[src/rtl/hazard_tracker_pkg.sv]
// Shared pipeline constants: stage codes, descriptor layout, MD latencies,
// forward codes and the per-stage hazard entry type.
package hazard_tracker_pkg;

    typedef enum logic [4:0] {
        StageD = 5'd0,
        StageE = 5'd1,
        StageM = 5'd2,
        StageR = 5'd3,
        StageW = 5'd4
    } stage_e;

    // A tuse at or beyond W means the operand is not read at all
    localparam logic [4:0] TuseNone = StageW;

    // Descriptor layout {rs, rt, tuse1, tuse2, grf1, grf2, grfchange, tnew, wd3}
    localparam int unsigned HazardW      = 45;
    localparam int unsigned FieldW       = 5;
    localparam int unsigned RsOff        = 40;
    localparam int unsigned RtOff        = 35;
    localparam int unsigned Tuse1Off     = 30;
    localparam int unsigned Tuse2Off     = 25;
    localparam int unsigned Grf1Off      = 20;
    localparam int unsigned Grf2Off      = 15;
    localparam int unsigned GrfChangeOff = 10;
    localparam int unsigned TnewOff      = 5;
    localparam int unsigned Wd3Off       = 0;

    localparam logic [3:0] MdLatMult = 4'd5;
    localparam logic [3:0] MdLatDiv  = 4'd10;

    localparam logic [1:0] FwdGrf = 2'b00;
    localparam logic [1:0] FwdE   = 2'b01;
    localparam logic [1:0] FwdM   = 2'b10;
    localparam logic [1:0] FwdW   = 2'b11;

    typedef struct packed {
        logic [4:0] grf1;
        logic [4:0] grf2;
        logic [4:0] dest;
        logic [1:0] avail;
        logic       start;
        logic       div;
    } stage_t;

    function automatic logic [4:0] get_field(input logic [HazardW-1:0] desc,
                                             input int unsigned off);
        return desc[off +: FieldW];
    endfunction

endpackage

[src/rtl/hazard_tracker_if.sv]
// Decoder <-> hazard tracker signal bundle.
interface hazard_tracker_if;

    logic [hazard_tracker_pkg::HazardW-1:0] d_hazard;
    logic       d_md;
    logic       d_start;
    logic       d_div;
    logic       flush;
    logic       stall;
    logic [1:0] fwd_d1;
    logic [1:0] fwd_d2;
    logic [1:0] fwd_e1;
    logic [1:0] fwd_e2;
    logic       fwd_m2;
    logic       md_busy;

    modport master (
        output d_hazard, d_md, d_start, d_div, flush,
        input  stall, fwd_d1, fwd_d2, fwd_e1, fwd_e2, fwd_m2, md_busy
    );

    modport slave (
        input  d_hazard, d_md, d_start, d_div, flush,
        output stall, fwd_d1, fwd_d2, fwd_e1, fwd_e2, fwd_m2, md_busy
    );

endinterface

[src/rtl/hz_stage_reg.sv]
// One pipeline hazard entry (E, M or W); loads a bubble when told to.
module hz_stage_reg
    import hazard_tracker_pkg::*;
(
    input  logic   clk,
    input  logic   rst_n,
    input  logic   bubble,
    input  stage_t d,
    output stage_t q
);

    // Entry register, cleared asynchronously by reset
    always_ff @(posedge clk or negedge rst_n) begin
        if (!rst_n) begin
            q <= '0;
        end else if (bubble) begin
            q <= '0;
        end else begin
            q <= d;
        end
    end

endmodule

[src/rtl/hazard_tracker.sv]
// Stall / forward decision logic over the E, M, W producer entries plus the
// multiply/divide busy counter.
module hazard_tracker
    import hazard_tracker_pkg::*;
(
    input  logic           clk,
    input  logic           rst_n,
    hazard_tracker_if.slave hz
);

    localparam logic [1:0] LagE = 2'(StageE);
    localparam logic [1:0] LagM = 2'(StageM);

    stage_t     d_entry;
    stage_t     e_q;
    stage_t     m_q;
    stage_t     w_q;
    logic [4:0] tuse1;
    logic [4:0] tuse2;
    logic [4:0] tnew;
    logic [1:0] rem_e;
    logic [1:0] rem_m;
    logic       stall_dat;
    logic       stall_md;
    logic [3:0] md_cnt_q;
    logic [3:0] md_cnt_d;
    logic       unused_fields;

    // Operand k stalls if a producer still needs more cycles than the reader can wait
    function automatic logic op_stall(input logic [4:0] r, input logic [4:0] tuse,
                                      input stage_t e, input stage_t m,
                                      input logic [1:0] re, input logic [1:0] rm);
        if (tuse >= TuseNone || r == 5'd0) return 1'b0;
        return (e.dest == r && {3'b000, re} > tuse) || (m.dest == r && {3'b000, rm} > tuse);
    endfunction

    // Youngest eligible producer wins; E is only a candidate for D-stage readers
    function automatic logic [1:0] fwd_pick(input logic [4:0] r, input logic e_ok,
                                            input stage_t e, input stage_t m, input stage_t w);
        if (r == 5'd0) return FwdGrf;
        if (e_ok && e.dest == r && e.avail <= LagE) return FwdE;
        if (m.dest == r && m.avail <= LagM) return FwdM;
        if (w.dest == r) return FwdW;
        return FwdGrf;
    endfunction

    // Unpack the D descriptor into entry format; avail saturates at 3
    always_comb begin
        tuse1         = get_field(hz.d_hazard, Tuse1Off);
        tuse2         = get_field(hz.d_hazard, Tuse2Off);
        tnew          = get_field(hz.d_hazard, TnewOff);
        d_entry       = '0;
        d_entry.grf1  = get_field(hz.d_hazard, Grf1Off);
        d_entry.grf2  = get_field(hz.d_hazard, Grf2Off);
        d_entry.dest  = get_field(hz.d_hazard, GrfChangeOff);
        d_entry.avail = (tnew > 5'd3) ? 2'd3 : tnew[1:0];
        d_entry.start = hz.d_start;
        d_entry.div   = hz.d_div;
    end

    assign unused_fields = ^{get_field(hz.d_hazard, RsOff), get_field(hz.d_hazard, RtOff),
                             get_field(hz.d_hazard, Wd3Off)};

    hz_stage_reg u_e_reg (
        .clk    (clk),
        .rst_n  (rst_n),
        .bubble (hz.flush | hz.stall),
        .d      (d_entry),
        .q      (e_q)
    );

    hz_stage_reg u_m_reg (
        .clk    (clk),
        .rst_n  (rst_n),
        .bubble (hz.flush),
        .d      (e_q),
        .q      (m_q)
    );

    hz_stage_reg u_w_reg (
        .clk    (clk),
        .rst_n  (rst_n),
        .bubble (hz.flush),
        .d      (m_q),
        .q      (w_q)
    );

    // Stall and forward-select decisions from current entries and D inputs
    always_comb begin
        rem_e     = (e_q.avail > LagE) ? e_q.avail - LagE : 2'd0;
        rem_m     = (m_q.avail > LagM) ? m_q.avail - LagM : 2'd0;
        stall_dat = op_stall(d_entry.grf1, tuse1, e_q, m_q, rem_e, rem_m) |
                    op_stall(d_entry.grf2, tuse2, e_q, m_q, rem_e, rem_m);
        stall_md  = hz.d_md & (e_q.start | (md_cnt_q != 4'd0));
        hz.stall  = stall_dat | stall_md;
        hz.fwd_d1 = fwd_pick(d_entry.grf1, 1'b1, e_q, m_q, w_q);
        hz.fwd_d2 = fwd_pick(d_entry.grf2, 1'b1, e_q, m_q, w_q);
        hz.fwd_e1 = fwd_pick(e_q.grf1, 1'b0, e_q, m_q, w_q);
        hz.fwd_e2 = fwd_pick(e_q.grf2, 1'b0, e_q, m_q, w_q);
        hz.fwd_m2 = (m_q.grf2 != 5'd0) && (w_q.dest == m_q.grf2);
        hz.md_busy = (md_cnt_q != 4'd0);
    end

    // MD counter: load latency when an op leaves E, else count down to zero.
    // Flush does not cancel an op that already launched.
    always_comb begin
        md_cnt_d = md_cnt_q;
        if (e_q.start && !hz.flush) begin
            md_cnt_d = e_q.div ? MdLatDiv : MdLatMult;
        end else if (md_cnt_q != 4'd0) begin
            md_cnt_d = md_cnt_q - 4'd1;
        end
    end

    // MD counter register
    always_ff @(posedge clk or negedge rst_n) begin
        if (!rst_n) begin
            md_cnt_q <= 4'd0;
        end else begin
            md_cnt_q <= md_cnt_d;
        end
    end

endmodule
[src/flat_wrapper.sv]
// flat-port wrapper written by rule: the top's interface ports become plain ports
module hazard_tracker_flat import hazard_tracker_pkg::*;
  (clk, rst_n, hz_d_hazard, hz_d_md, hz_d_start, hz_d_div, hz_flush, hz_stall, hz_fwd_d1, hz_fwd_d2, hz_fwd_e1, hz_fwd_e2, hz_fwd_m2, hz_md_busy);
  hazard_tracker_if hz_i ();
  input  logic clk;
  input  logic rst_n;
  input wire logic [$bits(hz_i.d_hazard)-1:0] hz_d_hazard;
  input wire logic [$bits(hz_i.d_md)-1:0] hz_d_md;
  input wire logic [$bits(hz_i.d_start)-1:0] hz_d_start;
  input wire logic [$bits(hz_i.d_div)-1:0] hz_d_div;
  input wire logic [$bits(hz_i.flush)-1:0] hz_flush;
  output wire logic [$bits(hz_i.stall)-1:0] hz_stall;
  output wire logic [$bits(hz_i.fwd_d1)-1:0] hz_fwd_d1;
  output wire logic [$bits(hz_i.fwd_d2)-1:0] hz_fwd_d2;
  output wire logic [$bits(hz_i.fwd_e1)-1:0] hz_fwd_e1;
  output wire logic [$bits(hz_i.fwd_e2)-1:0] hz_fwd_e2;
  output wire logic [$bits(hz_i.fwd_m2)-1:0] hz_fwd_m2;
  output wire logic [$bits(hz_i.md_busy)-1:0] hz_md_busy;
  assign hz_i.d_hazard = hz_d_hazard;
  assign hz_i.d_md = hz_d_md;
  assign hz_i.d_start = hz_d_start;
  assign hz_i.d_div = hz_d_div;
  assign hz_i.flush = hz_flush;
  assign hz_stall = hz_i.stall;
  assign hz_fwd_d1 = hz_i.fwd_d1;
  assign hz_fwd_d2 = hz_i.fwd_d2;
  assign hz_fwd_e1 = hz_i.fwd_e1;
  assign hz_fwd_e2 = hz_i.fwd_e2;
  assign hz_fwd_m2 = hz_i.fwd_m2;
  assign hz_md_busy = hz_i.md_busy;
  hazard_tracker u_core (.clk(clk), .rst_n(rst_n), .hz(hz_i));
endmodule
[config.mk]
export PLATFORM = ihp-sg13g2
export DESIGN_NAME = hazard_tracker_flat
export DESIGN_NICKNAME = d
export VERILOG_FILES = /design/src/rtl/hazard_tracker_pkg.sv /design/src/rtl/hazard_tracker_if.sv /design/src/rtl/hz_stage_reg.sv /design/src/rtl/hazard_tracker.sv /design/src/flat_wrapper.sv
export SDC_FILE = /design/constraint.sdc
export NUM_CORES = 1
export LEC_CHECK = 0
export ABC_AREA = 1
export BUFFER_PORTS_ARGS = -buffer_cell sg13g2_buf_2
export CELL_PAD_IN_SITES_DETAIL_PLACEMENT = 0
export CELL_PAD_IN_SITES_GLOBAL_PLACEMENT = 1
export CORE_MARGIN = 20
export CORE_UTILIZATION = 38
export DETAILED_ROUTE_END_ITERATION = 10
export PLACE_DENSITY = 0.86
export SYNTH_ARGS = -nofsm -noshare
export SYNTH_HDL_FRONTEND = slang
export SYNTH_SLANG_ARGS = --single-unit
[constraint.sdc]
create_clock -name clk -period 1 [get_ports clk]
set_input_delay 0.05 -clock clk [delete_from_list [all_inputs] [get_ports clk]]
set_output_delay 0.05 -clock clk [all_outputs]
set_load 0.02 [all_outputs]
=== Word-level counts from Yosys, hierarchy flattened ===
Cells that the tools add are included.

* Add/subtract/negate cells: 3
* Magnitude comparators: 11
* Equal/unequal tests: 11
* Mux-type cells: 75
* Bitwise gates (word level): 5
* Reduce and logical (&&, ||, !) cells: 24

{| class="wikitable"
|+ Operator list
! kind !! number
|-
| two-way mux 2 bit || 31
|-
| == test 5 bit || 11
|-
| two-way mux 1 bit || 38
|-
| two-way mux 19 bit || 2
|-
| > comparator 2 x 5 -> 1 bit || 4
|-
| zero test 5 bit || 4
|-
| logical AND 1 bit || 12
|-
| two-way mux 4 bit || 3
|-
| greater-or-equal comparator 5 x 3 -> 1 bit (second input constant) || 2
|-
| two-way mux 9 bit || 1
|-
| > comparator 5 x 2 -> 1 bit (second input constant) || 1
|-
| nonzero test 5 bit || 1
|-
| logical OR 1 bit || 4
|-
| OR 1 bit || 4
|-
| nonzero test 4 bit || 1
|-
| subtractor 4 x 1 -> 4 bit (second input constant) || 1
|-
| > comparator 2 x 1 -> 1 bit (second input constant) || 1
|-
| > comparator 2 bit (second input constant) || 1
|-
| less-or-equal comparator 2 x 1 -> 1 bit (second input constant) || 1
|-
| less-or-equal comparator 2 bit (second input constant) || 1
|-
| nonzero test 2 bit || 1
|-
| subtractor 2 x 1 -> 2 bit (second input constant) || 1
|-
| subtractor 2 bit (second input constant) || 1
|-
| bitwise AND 1 bit || 1
|-
| zero test 1 bit || 1
|}

* Flip-flop bits (word level): 42
* Bits of input ports: 51
* Output and inout bits: 11
* Logic and storage cells: 142

=== Depth between registers and ports, before layout ===
Gate-level depths: netlist of the first run.

* Depth after elaboration: 13
* Gate-level depth with buffers: 11
* Depth with buffers taken out: 9

=== Modules after synthesis ===
Synthesis of the first run repeated with hierarchy kept, for this count alone.

* Cells, all modules: 368
* Area total of the unflattened synthesis: 6040.0 um2

{| class="wikitable"
|+ By module, submodules not included
! module !! instances !! cells an instance !! area an instance (um2) !! seq. area each (um2)
|-
| hz_stage_reg || 3 || 59 || 1299.1 || 930.8
|-
| hazard_tracker || 1 || 191 || 2142.7 || 196.0
|}

=== Least setup slack after synthesis of the first run ===
OpenSTA, ideal clock, no wires.

* Path kind: register -> register
* Start: register u_core.md_cnt_q[0]
* End: register u_core.u_e_reg.q[10] (netlist name)
* Setup time: 118 ps
* Data arrival time: 969 ps
* Data required time: 882 ps
* Path slack: -87 ps
* Cell stages (with the launch flop): 12
* Path buffers: 2
* Clock period less this slack: 1087 ps
* Cells stage by stage: dfrbpq_1 > nor2_2 > nand2_2 > nor2_2 > inv_2 > o21ai_1 > inv_1 > a21oi_2 > nand3_1 > buf_8 > buf_16 > nor2b_2

* Word-level cells in the longest chain between the ends: 6

{| class="wikitable"
|+ RTL lines
! element !! RTL line !! text
|-
| start, declared || hazard_tracker.sv:25 || <nowiki>logic [3:0] md_cnt_q;</nowiki>
|-
| start signal, assigned || hazard_tracker.sv:120 || <nowiki>md_cnt_q <= md_cnt_d;</nowiki>
|-
| nonzero test 4 bit || - ||
|-
| net hz_md_busy || flat_wrapper.sv:18 || <nowiki>output wire logic [$bits(hz_i.md_busy)-1:0] hz_md_busy;</nowiki>
|-
| OR 1 bit || hazard_tracker.sv:94 || <nowiki>stall_md = hz.d_md & (e_q.start | (md_cnt_q != 4'd0));</nowiki>
|-
| bitwise AND 1 bit || hazard_tracker.sv:94 ||
|-
| OR 1 bit || hazard_tracker.sv:95 || <nowiki>hz.stall = stall_dat | stall_md;</nowiki>
|-
| OR 1 bit || hazard_tracker.sv:67 || <nowiki>.bubble (hz.flush | hz.stall),</nowiki>
|-
| two-way mux 19 bit || hz_stage_reg.sv:16 || <nowiki>end else if (bubble) begin</nowiki>
|-
| end signal, assigned || hz_stage_reg.sv:15 || <nowiki>q <= '0;</nowiki>
|-
| end signal, assigned || hz_stage_reg.sv:17 || <nowiki>q <= '0;</nowiki>
|-
| end signal, assigned || hz_stage_reg.sv:19 || <nowiki>q <= d;</nowiki>
|-
| end, declared || hz_stage_reg.sv:9 || <nowiki>output stage_t q</nowiki>
|}

The timed path passes the listed nets, and every way through them passes these cells.
A chain may end at the register's enable or synchronous reset.

=== Worst setup path in the final report of the first run ===
* Start: register u_core.u_m_reg.q[4] (netlist name)
* End: output hz_fwd_d1[0]

* Word-level cells in the longest chain between the ends: 8
* Elaborated cells on any way between the ends: 11
* Those cells by class: eq/ne: 1; mux: 9; reduce/logical: 1

{| class="wikitable"
|+ RTL lines
! element !! RTL line !! text
|-
| start, declared || hz_stage_reg.sv:9 ||
|-
| start signal, assigned || hz_stage_reg.sv:15 ||
|-
| start signal, assigned || hz_stage_reg.sv:17 ||
|-
| start signal, assigned || hz_stage_reg.sv:19 ||
|-
| == test 5 bit (*) || hazard_tracker.sv:42 || <nowiki>if (m.dest == r && m.avail <= LagM) return FwdM;</nowiki>
|-
| logical AND 1 bit (*) || hazard_tracker.sv:42 ||
|-
| two-way mux 2 bit or two-way mux 1 bit (tied branches) || hazard_tracker.sv:42 ||
|-
| two-way mux 2 bit or two-way mux 1 bit (tied branches) || hazard_tracker.sv:43, hazard_tracker.sv:42 ||
|-
| two-way mux 2 bit or two-way mux 1 bit (tied branches) || hazard_tracker.sv:44, hazard_tracker.sv:41 ||
|-
| two-way mux 2 bit (*) || hazard_tracker.sv:43 || <nowiki>if (w.dest == r) return FwdW;</nowiki>
|-
| two-way mux 2 bit (*) || hazard_tracker.sv:42 ||
|-
| two-way mux 2 bit (*) || hazard_tracker.sv:41 || <nowiki>if (e_ok && e.dest == r && e.avail <= LagE) return FwdE;</nowiki>
|-
| end, declared || flat_wrapper.sv:13 || <nowiki>output wire logic [$bits(hz_i.fwd_d1)-1:0] hz_fwd_d1;</nowiki>
|}

Mark *: on every way between the ends. The rest lies on a longest branch, timed or not. The select of a mux whose other input is x is not followed.

==> run metrics, run 1 <==
Highest Signal Layer=Metal4; worst hold stages=2; WL Metal3=3.82 mm; final worst-path cycle share=1.24; max-fanout violation count=0; drc violations=0; Min Clock Period, post-route=between 1 and 1.5 ns; Worst Path Max Fanout=5; Yosys reg bits=40; post-DP HPWL=~7.2 mm; max_cap viols=0; num ports=62; worst hold start=hz_d_hazard[19]; WL Metal4=around 220 um; Die W=145 um; Final Net Count=between 400 and 500; worst vdd ir=between 7 and 8 mV; synth warn=1; critical path type=reg2out; Post-Layout Cell Count=411; crit end category=output port; failing checks=setup timing; Synth top area share=0.465; Die H=145 um; outcome=complete, but fails checks; worst r2r src=u_core.u_m_reg.q[5]; Max Slew Vio Count=0; gpl congestion=between 0.5 and 0.6; final WL=~9.4 mm; total via count in the routed design=approximately 2,200; Via density=roughly 5.3; unrepaired setup endpoints after global routing=true; buffers added on ports=46; Critical Path AT=1.19 ns; Overflow after GRT=0; syn_nets=around 320; Initial Util=0.393; Tap Cells=0; vias in the first global route=around 2,300; Clock Latency Late Sink=about 0.23 ns; Clock Skews=about 0.0064 ns; final hold violations=0; total CTS buffers=9; worst hold path type=in2reg; TNS Setup=-5.85 ns; Post-synth top flop=dfrbpq_1; WHS Endpoint=u_core.u_e_reg.q[13]; Seq/Total Area, Yosys=0.465; Cell variety after synth=27; Worst Setup Start Kind=flip-flop; post-synth top area cell=dfrbpq_1; DR iter-0 viols=roughly 140; Post-DRT Antenna Nets=0; share of layout cells above drive strength 1=0.321; slew margin rel.=0.913; Metal2 Wirelength=between 5 and 6 mm; mean area per synthesized cell=approximately 16 sq um; largest net degree at the start of global routing=9; dpl cells=between 300 and 400; RR Endpoint=u_core.u_e_reg.q[6]; final setup fails=29; H-Tree Depth=3; Least-Margin Pin Slew=around 0.22 ns; row count=27; Lkg Pwr=roughly 340 nW; Worst R2R Path Depth=12; Die Area=roughly 0.021 sq mm; first-pass GRT wire length=between 10 and 15 mm; top post-synthesis cells by area=dfrbpq_1, xor2_1, nor2b_1, inv_1, nand2_1; fmax=0.806 GHz; Max Root-Sink Buffers=2; R2R Setup Slk=-0.23 ns; antenna fix cells=0; GRT Resource Usage Total=0.0616; root buffer cell=buf_4; Worst-path clk slew=0.04 ns; antenna violations before repair=0; Area Overhead vs Synth=37.5%; Mapped Cells=272; post-synthesis cell area=roughly 0.0042 sq mm; Critical Path RT=about 0.95 ns; CTS Sinks=40; drt wl/cell=between 20 and 25 um; core area=0.0107 sq mm; TritonCTS clock tree=done; Pwr Density=~760 mW/mm^2; DRT Pass-1 Iters=4; setup ws final=-0.241 ns
-- layout make-up --
cell class	instances	area, sq um
clock buffers	16	181
fillers	614	4930
inverters	37	229
multi-input cells	190	2070
flip-flops and latches	40	1980
repair buffers	128	1330
-- registers in the layout, indices dropped and copies added (netlist names) --
register	flops
u_core.u_e_reg.q	19
u_core.u_m_reg.q	12
u_core.u_w_reg.q	5
u_core.md_cnt_q	4
-- how the worst max path moves through the flow --
stage	endpoint	depth (start not counted)	slack [ns]	from
2_1_floorplan	u_core.u_e_reg.q[10]	11	-0.08	u_core.md_cnt_q[1]
3_3_place_gp	u_core.u_e_reg.q[3]	8	-0.06	u_core.u_m_reg.q[4]
3_5_place_dp	u_core.u_e_reg.q[18]	8	-0.11	u_core.u_m_reg.q[7]
4_1_cts	hz_fwd_e2[1]	6	-0.23	u_core.u_m_reg.q[7]
5_1_grt	hz_fwd_d2[1]	8	-0.36	u_core.u_m_reg.q[4]
6_report	hz_fwd_d1[0]	9	-0.24	u_core.u_m_reg.q[4]
-- power breakdown --
| group | switching, mW | internal [mW] |
|---|---|---|
| Clock | 0.369 | 0.408 |
| Combinational | 0.537 | 0.568 |
| Sequential | 0.0814 | 2.42 |
| Total | 0.988 | 3.39 |
-- synth_stat cells (3+ instances only) --
master    number
a21oi_1        8
nand3_1        9
a22oi_1        9
o21ai_1       10
nand2_1       27
nor2b_1       22
nor4_1         7
nor2b_2       10
nand4_1        6
nor3_1         7
nand2b_1       3
inv_1         36
xnor2_1       10
a221oi_1       4
dfrbpq_1      40
xor2_1        23
nor2_1        26
-- logic make-up (layout without fill, tap and decap cells) --
group / count (synthesis) / count (layout) / synth area share
AND/OR/NAND/NOR: 125 / 125 / 0.269
buffers and inverters: 42 / 181 / 0.0736
flip-flops: 40 / 40 / 0.465
XOR/XNOR: 33 / 33 / 0.114
AO/OA/AOI/OAI: 32 / 32 / 0.0791
-- worst max-delay path: stages (launching register included) --
cell and delay, ns:
dfrbpq_2 0.21, inv_2 0.04, o21ai_1 0.09, nor3_2 0.13, buf_1 0.10, nand3_1 0.09, buf_1 0.10, nand2_2 0.04
a21oi_2 0.07, buf_8 0.09
-- cell usage in the layout, fill, tap and decap left out, types with 8 or more instances in the layout --
master	instances
dfrbpq_2	12
buf_1	59
o21ai_1	10
nand2_1	23
buf_4	10
dfrbpq_1	28
nor2b_1	19
inv_1	30
a22oi_1	9
buf_2	53
nor2_1	24
xor2_1	23
buf_8	14
xnor2_1	10
nand3_1	9
nor2b_2	13
dlygate4sd3_1	8
-- metal layers --
layer	global-route usage	vias to the layer above
Metal1	-	1191
Metal2	0.159	959
Metal3	0.0952	40
Metal4	0.000217	0
Metal5	0	-
-- through the flow --
stage	hold slack, ns	instance area (sq um)	util	setup slack, ns	power [mW]
floorplan	0.139	4220	-	-0.0763	3.07
global placement	0.204	5050	0.471	-0.0646	3.40
detailed placement	0.205	5050	0.471	-0.105	3.43
CTS	0.0288	5540	0.516	-0.233	4.30
global route	0.0148	5800	0.541	-0.364	4.58
finish	0.0456	5800	0.541	-0.241	4.38
-- what timing repair did --
| action | 4_1_cts | 5_1_grt |
|---|---|---|
| cloned | 0 | 0 |
| pin swaps | 6 | 13 |
| setup buffers | 10 | 12 |
| hold buffers | 8 | 0 |
| setup endpoints to repair | 29 | 32 |
| endpoints found under the hold margin | 8 | 0 |
| gates resized for setup | 28 | 32 |
Note: power is estimated with default switching activity, not from simulation.
==> run 2, diff against run 1 <==
--- a/config.mk
+++ b/config.mk
@@ -7,10 +7,10 @@
 export LEC_CHECK = 0
 export ABC_AREA = 1
 export BUFFER_PORTS_ARGS = -buffer_cell sg13g2_buf_2
-export CELL_PAD_IN_SITES_DETAIL_PLACEMENT = 0
-export CELL_PAD_IN_SITES_GLOBAL_PLACEMENT = 1
+export CELL_PAD_IN_SITES_DETAIL_PLACEMENT = 1
+export CELL_PAD_IN_SITES_GLOBAL_PLACEMENT = 2
 export CORE_MARGIN = 20
-export CORE_UTILIZATION = 38
+export CORE_UTILIZATION = 31
 export DETAILED_ROUTE_END_ITERATION = 10
 export PLACE_DENSITY = 0.86
 export SYNTH_ARGS = -nofsm -noshare
==> run 2 against run 1 <==
  * The run still ends with setup timing unresolved
  * Utilization fell by 9.8 points
  * Final area rose by 0.56%
  * First-iteration DRC count fell by 27%
  * Maximum frequency fell by 3.3%
  * Critical path depth fell by 1
  * Cell count rose by 1.7%
  * Clock power rose by 2%
  * Die area rose by 16%
  * Clock-buffer cell count did not move
  * Non-clock buffer count rose by 7
  * Sequential power barely moved
==> run metrics, run 2 (synthesis gave the netlist of run 1 again) <==
drt wl/cell=25.8 um; Worst Path Max Fanout=3; Least-Margin Pin Slew=between 0.2 and 0.3 ns; failing checks=setup timing; Highest Signal Layer=Metal4; total CTS buffers=9; Worst R2R Path Depth=12; TNS Setup=-7.13 ns; Die W=157 um; share of layout cells above drive strength 1=0.311; Metal2 Wirelength=6.41 mm; post-DP HPWL=around 8.2 mm; Die H=roughly 160 um; critical path type=reg2out; final setup fails=29; R2R Setup Slk=-0.28 ns; vias in the first global route=approximately 2,400; Critical Path RT=about 0.95 ns; total via count in the routed design=2,270; GRT Resource Usage Total=0.0597; most frequent cells in the layout=buf_1, buf_2, inv_1; Min Clock Period, post-route=approximately 1.3 ns; WL Metal4=around 70 um; antenna fix cells=0; biggest regs=u_core.u_e_reg.q: 19 flops, u_core.u_m_reg.q: 12 flops, u_core.u_w_reg.q: 5 flops; TritonCTS clock tree=done; Worst-path clk slew=about 0.05 ns; unrepaired setup endpoints after global routing=true; Via density=approximately 5.4; num ports=62; DR iter-0 viols=roughly 100; worst hold start=hz_d_hazard[17]; Die Area=between 0.02 and 0.025 sq mm; H-Tree Depth=3; first-pass GRT wire length=16.0 mm; setup ws final=-0.283 ns; WL Metal3=about 4.3 mm; worst vdd ir=5.72 mV; max FFs per register=19; Post-DRT Antenna Nets=0; Overflow after GRT=0; Critical Path AT=~1.2 ns; gpl congestion=roughly 0.54; final hold violations=0; row count=30; Clock Skews=between 0.006 and 0.007 ns; Area Overhead vs Synth=38.2%; Pwr Density=about 760 mW/mm^2; most flop-heavy register=u_core.u_e_reg.q; worst r2r src=u_core.u_m_reg.q[5]; root buffer cell=buf_4; final non-filler cell area=between 0.005 and 0.006 sq mm; Final Net Count=around 460; fmax=roughly 0.8 GHz; WHS Endpoint=u_core.u_e_reg.q[11]; Initial Util=0.320; buffers added on ports=46; final worst-path cycle share=1.28; worst hold path type=in2reg; Tap Cells=0; largest net degree at the start of global routing=9; drc violations=0; Worst Setup Start Kind=flip-flop; DRT Pass-1 Iters=4; dpl cell area=approximately 0.0051 sq mm; core area=about 0.013 sq mm; RR Endpoint=u_core.u_e_reg.q[15]; CTS Sinks=40; slew margin rel.=0.894; Setup crit start=u_core.u_m_reg.q[5]; Max Root-Sink Buffers=2; outcome=complete, but fails checks; max_cap viols=0; Lkg Pwr=451 nW; Clock Latency Late Sink=approximately 0.23 ns; most common cell after layout, fill and taps aside=buf_1; Max Slew Vio Count=0; antenna violations before repair=0; worst hold stages=2; final WL=approximately 11 mm; Design Power=roughly 4.4 mW; crit end category=output port; max-fanout violation count=0
-- run 2: changes by cell type in the layout (fill, tap and decap cells not counted), sizes merged --
cell  before  now
buf      136  143
-- run 2: area by class of cell --
class	count	area, sq um
fill	954	7340
timing repair buffer	135	1380
sequential	40	1980
multi-input combinational	190	2070
clock buffer	16	181
inverter	37	216
-- run 2: through the flow --
step	hold WS (ns)	std cells	setup slack [ns]	utilization
after global placement	0.204	384	-0.0774	0.385
after floorplan	0.139	272	-0.0763	-
after detailed placement	0.204	386	-0.159	0.386
after CTS	0.0239	415	-0.284	0.430
after global routing	0.0126	418	-0.360	0.443
final	0.0316	418	-0.283	0.443
-- run 2: worst max path at each step --
stage                           endpoint  slack (ns)  cells past startpoint
finish                      hz_fwd_d2[1]       -0.28                      8
global route                hz_fwd_d2[1]       -0.36                      8
CTS                         hz_fwd_d2[0]       -0.28                      9
detailed placement   u_core.u_e_reg.q[6]       -0.16                      8
global placement    u_core.u_e_reg.q[18]       -0.08                      8
floorplan           u_core.u_e_reg.q[10]       -0.08                     11
-- run 2: what timing repair did --
| item | CTS | global route |
|---|---|---|
| gates resized for setup | 41 | 21 |
| setup buffers | 6 | 3 |
| endpoints found under the hold margin | 11 | 0 |
| endpoints found under the setup margin | 29 | 29 |
| pin swaps | 10 | 9 |
| hold buffers | 8 | 0 |
-- run 2: layer usage --
layer   up-vias  GRT usage
Metal4        0          0
Metal1     1206          -
Metal5        -          0
Metal3       17     0.0851
Metal2     1047      0.163
-- run 2: worst max-delay path, cell delays in order (launching register included) --
cell      delay, ns
dfrbpq_2       0.20
buf_1          0.07
xnor2_1        0.09
nor2b_2        0.13
buf_1          0.07
nand3_1        0.12
nor2b_2        0.13
nor3_2         0.07
buf_2          0.11
-- run 2: report_power, final --
| group | internal [mW] | total [mW] | switching, mW |
|---|---|---|---|
| Clock | 0.408 | 0.790 | 0.381 |
| Combinational | 0.569 | 1.13 | 0.564 |
| Sequential | 2.41 | 2.50 | 0.0878 |
| Total | 3.39 | 4.42 | 1.03 |
==> run 3, diff against run 2 <==
--- a/config.mk
+++ b/config.mk
@@ -10,9 +10,10 @@
 export CELL_PAD_IN_SITES_DETAIL_PLACEMENT = 1
 export CELL_PAD_IN_SITES_GLOBAL_PLACEMENT = 2
 export CORE_MARGIN = 20
-export CORE_UTILIZATION = 31
+export CORE_UTILIZATION = 37
 export DETAILED_ROUTE_END_ITERATION = 10
-export PLACE_DENSITY = 0.86
+export PLACE_DENSITY = 0.95
+export SETUP_SLACK_MARGIN = 0.05
 export SYNTH_ARGS = -nofsm -noshare
 export SYNTH_HDL_FRONTEND = slang
 export SYNTH_SLANG_ARGS = --single-unit
==> constraint.sdc (replaced) <==
create_clock -name clk -period 1.5 [get_ports clk]
set_input_delay 0.075 -clock clk [delete_from_list [all_inputs] [get_ports clk]]
set_output_delay 0.075 -clock clk [all_outputs]
set_load 0.02 [all_outputs]
==> run 3 against run 2 <==
  * The run now ends clean
  * Routed wire length fell by 18%
  * Critical path depth unchanged
  * Worst setup slack improved by 0.44 ns
  * Final area decreased by 16%
  * Sequential power shrank 33%
  * Largest cell class is now sequential cells
  * Highest routed layer unchanged
==> run metrics, run 3 (synthesis gave the netlist of run 1 again) <==
Via density=roughly 5.7; Hold WS=0.0184 ns; share of layout cells above drive strength 1=0.232; drt wl/cell=approximately 26 um; final non-filler cell area=0.00488 sq mm; worst hold stages=2; row count=27; WL Metal3=about 3.6 mm; Max Slew Vio Count=0; Final Net Count=roughly 390; GRT Resource Usage Total=0.0576; Clock Latency Late Sink=between 0.2 and 0.25 ns; fmax=0.746 GHz; Die Area=about 0.022 sq mm; DR iter-0 viols=113; max FFs per register=19; Metal2 Wirelength=5.06 mm; most common cell after layout, fill and taps aside=buf_2; max-fanout violation count=0; final setup fails=0; slew margin rel.=0.911; Critical Path AT=approximately 1.3 ns; DP Worst Slack=around 0.18 ns; Post-DRT Antenna Nets=0; R2R Setup Slk=0.19 ns; Clock Skews=0.0124 ns; Die H=147 um; Tap Cells=0; Overflow after GRT=0; post-DP HPWL=between 6 and 7 mm; H-Tree Depth=3; Design Power=approximately 2.7 mW; core area=0.0109 sq mm; most frequent cells in the layout=buf_2, dfrbpq_1, inv_1; Pwr Density=544 mW/mm^2; total via count in the routed design=between 1,500 and 2,000; biggest regs=u_core.u_e_reg.q: 19 flops, u_core.u_m_reg.q: 12 flops, u_core.u_w_reg.q: 5 flops; Initial Util=0.388; Lkg Pwr=roughly 370 nW; outcome=completed; TritonCTS clock tree=done; Worst Setup Start Kind=flip-flop; gpl congestion=0.528; TNS Setup=0 ns; drc violations=0; Critical Path RT=1.42 ns; num ports=62; antenna fix cells=0; most flop-heavy register=u_core.u_e_reg.q; Min Clock Period, post-route=~1.3 ns; worst r2r src=u_core.u_m_reg.q[5]; dpl cell area=0.00460 sq mm; root buffer cell=buf_4; Worst Path Max Fanout=6; DRT Pass-1 Iters=5; Max Root-Sink Buffers=2; WL Metal4=between 150 and 200 um; critical path type=reg2out; Worst-path clk slew=roughly 0.050 ns; Area Overhead vs Synth=15.6%; Worst R2R Path Depth=10; final hold violations=0; final WL=about 8.8 mm; worst hold path type=in2reg; final worst-path cycle share=0.893; unrepaired setup endpoints after global routing=false; WHS Endpoint=u_core.u_e_reg.q[8]; worst vdd ir=a little under 7 mV; max_cap viols=0; buffers added on ports=46; largest net degree at the start of global routing=9; RR Endpoint=u_core.u_e_reg.q[7]; antenna violations before repair=0; first-pass GRT wire length=approximately 14 mm; total CTS buffers=9; CTS Sinks=40; crit end category=output port; worst hold start=hz_d_hazard[14]; vias in the first global route=2,081; Least-Margin Pin Slew=between 0.2 and 0.25 ns; Die W=147 um; setup ws final=between 0.15 and 0.2 ns
-- run 3: cell count changes in the layout (fill, tap and decap cells not counted), sizes merged --
cell / previous run / this run
buf: 143 / 66
dlygate4sd3: 8 / 7
-- run 3: power by group --
group	switching, mW	total (mW)	internal, mW
Combinational	0.294	0.533	0.239
Sequential	0.0649	1.67	1.61
Clock	0.227	0.447	0.220
Total	0.586	2.65	2.06
-- run 3: layer usage --
layer,share of wire,global-route usage
Metal2,0.57,0.147
Metal5,0,0
Metal3,0.41,0.0875
Metal4,0.019,0.00387
-- run 3: worst max-delay path, cell delays in order, from the launching register on --
cell and delay, ns:
dfrbpq_1 0.21, inv_1 0.11, nand2_1 0.06, o21ai_1 0.05
nor3_1 0.14, nand3_1 0.13, nor2b_1 0.10, nor3_1 0.09
buf_2 0.13
-- run 3: area by class of cell --
cell class | instances | area, sq um
sequential | 40 | 1970
multi-input combinational | 190 | 1960
timing repair buffer | 64 | 615
inverter | 37 | 205
clock buffer | 9 | 131
fill | 763 | 6000
-- run 3: worst max-delay path by stage --
stage                        startpoint                    to  cells after the start
global placement    u_core.u_m_reg.q[5]  u_core.u_e_reg.q[18]                     10
CTS                 u_core.u_w_reg.q[5]          hz_fwd_d2[1]                      7
floorplan            u_core.md_cnt_q[0]  u_core.u_e_reg.q[10]                     11
detailed placement  u_core.u_m_reg.q[5]  u_core.u_e_reg.q[18]                     10
global route        u_core.u_m_reg.q[5]   u_core.u_e_reg.q[7]                     10
finish              u_core.u_m_reg.q[5]          hz_fwd_d1[1]                      8
-- run 3: repair_timing --
action / in CTS / in global routing
hold buffers: 6 / 1
gates resized for setup: 0 / 6
setup buffers: 0 / 1
setup endpoints to repair: 0 / 12
hold endpoints to repair: 7 / 1
-- run 3: stage by stage --
stage / instances / utilization
floorplan: 272 / -
finish: 340 / 0.448
CTS: 338 / 0.444
global placement: 323 / 0.423
detailed placement: 323 / 0.423
global route: 340 / 0.448
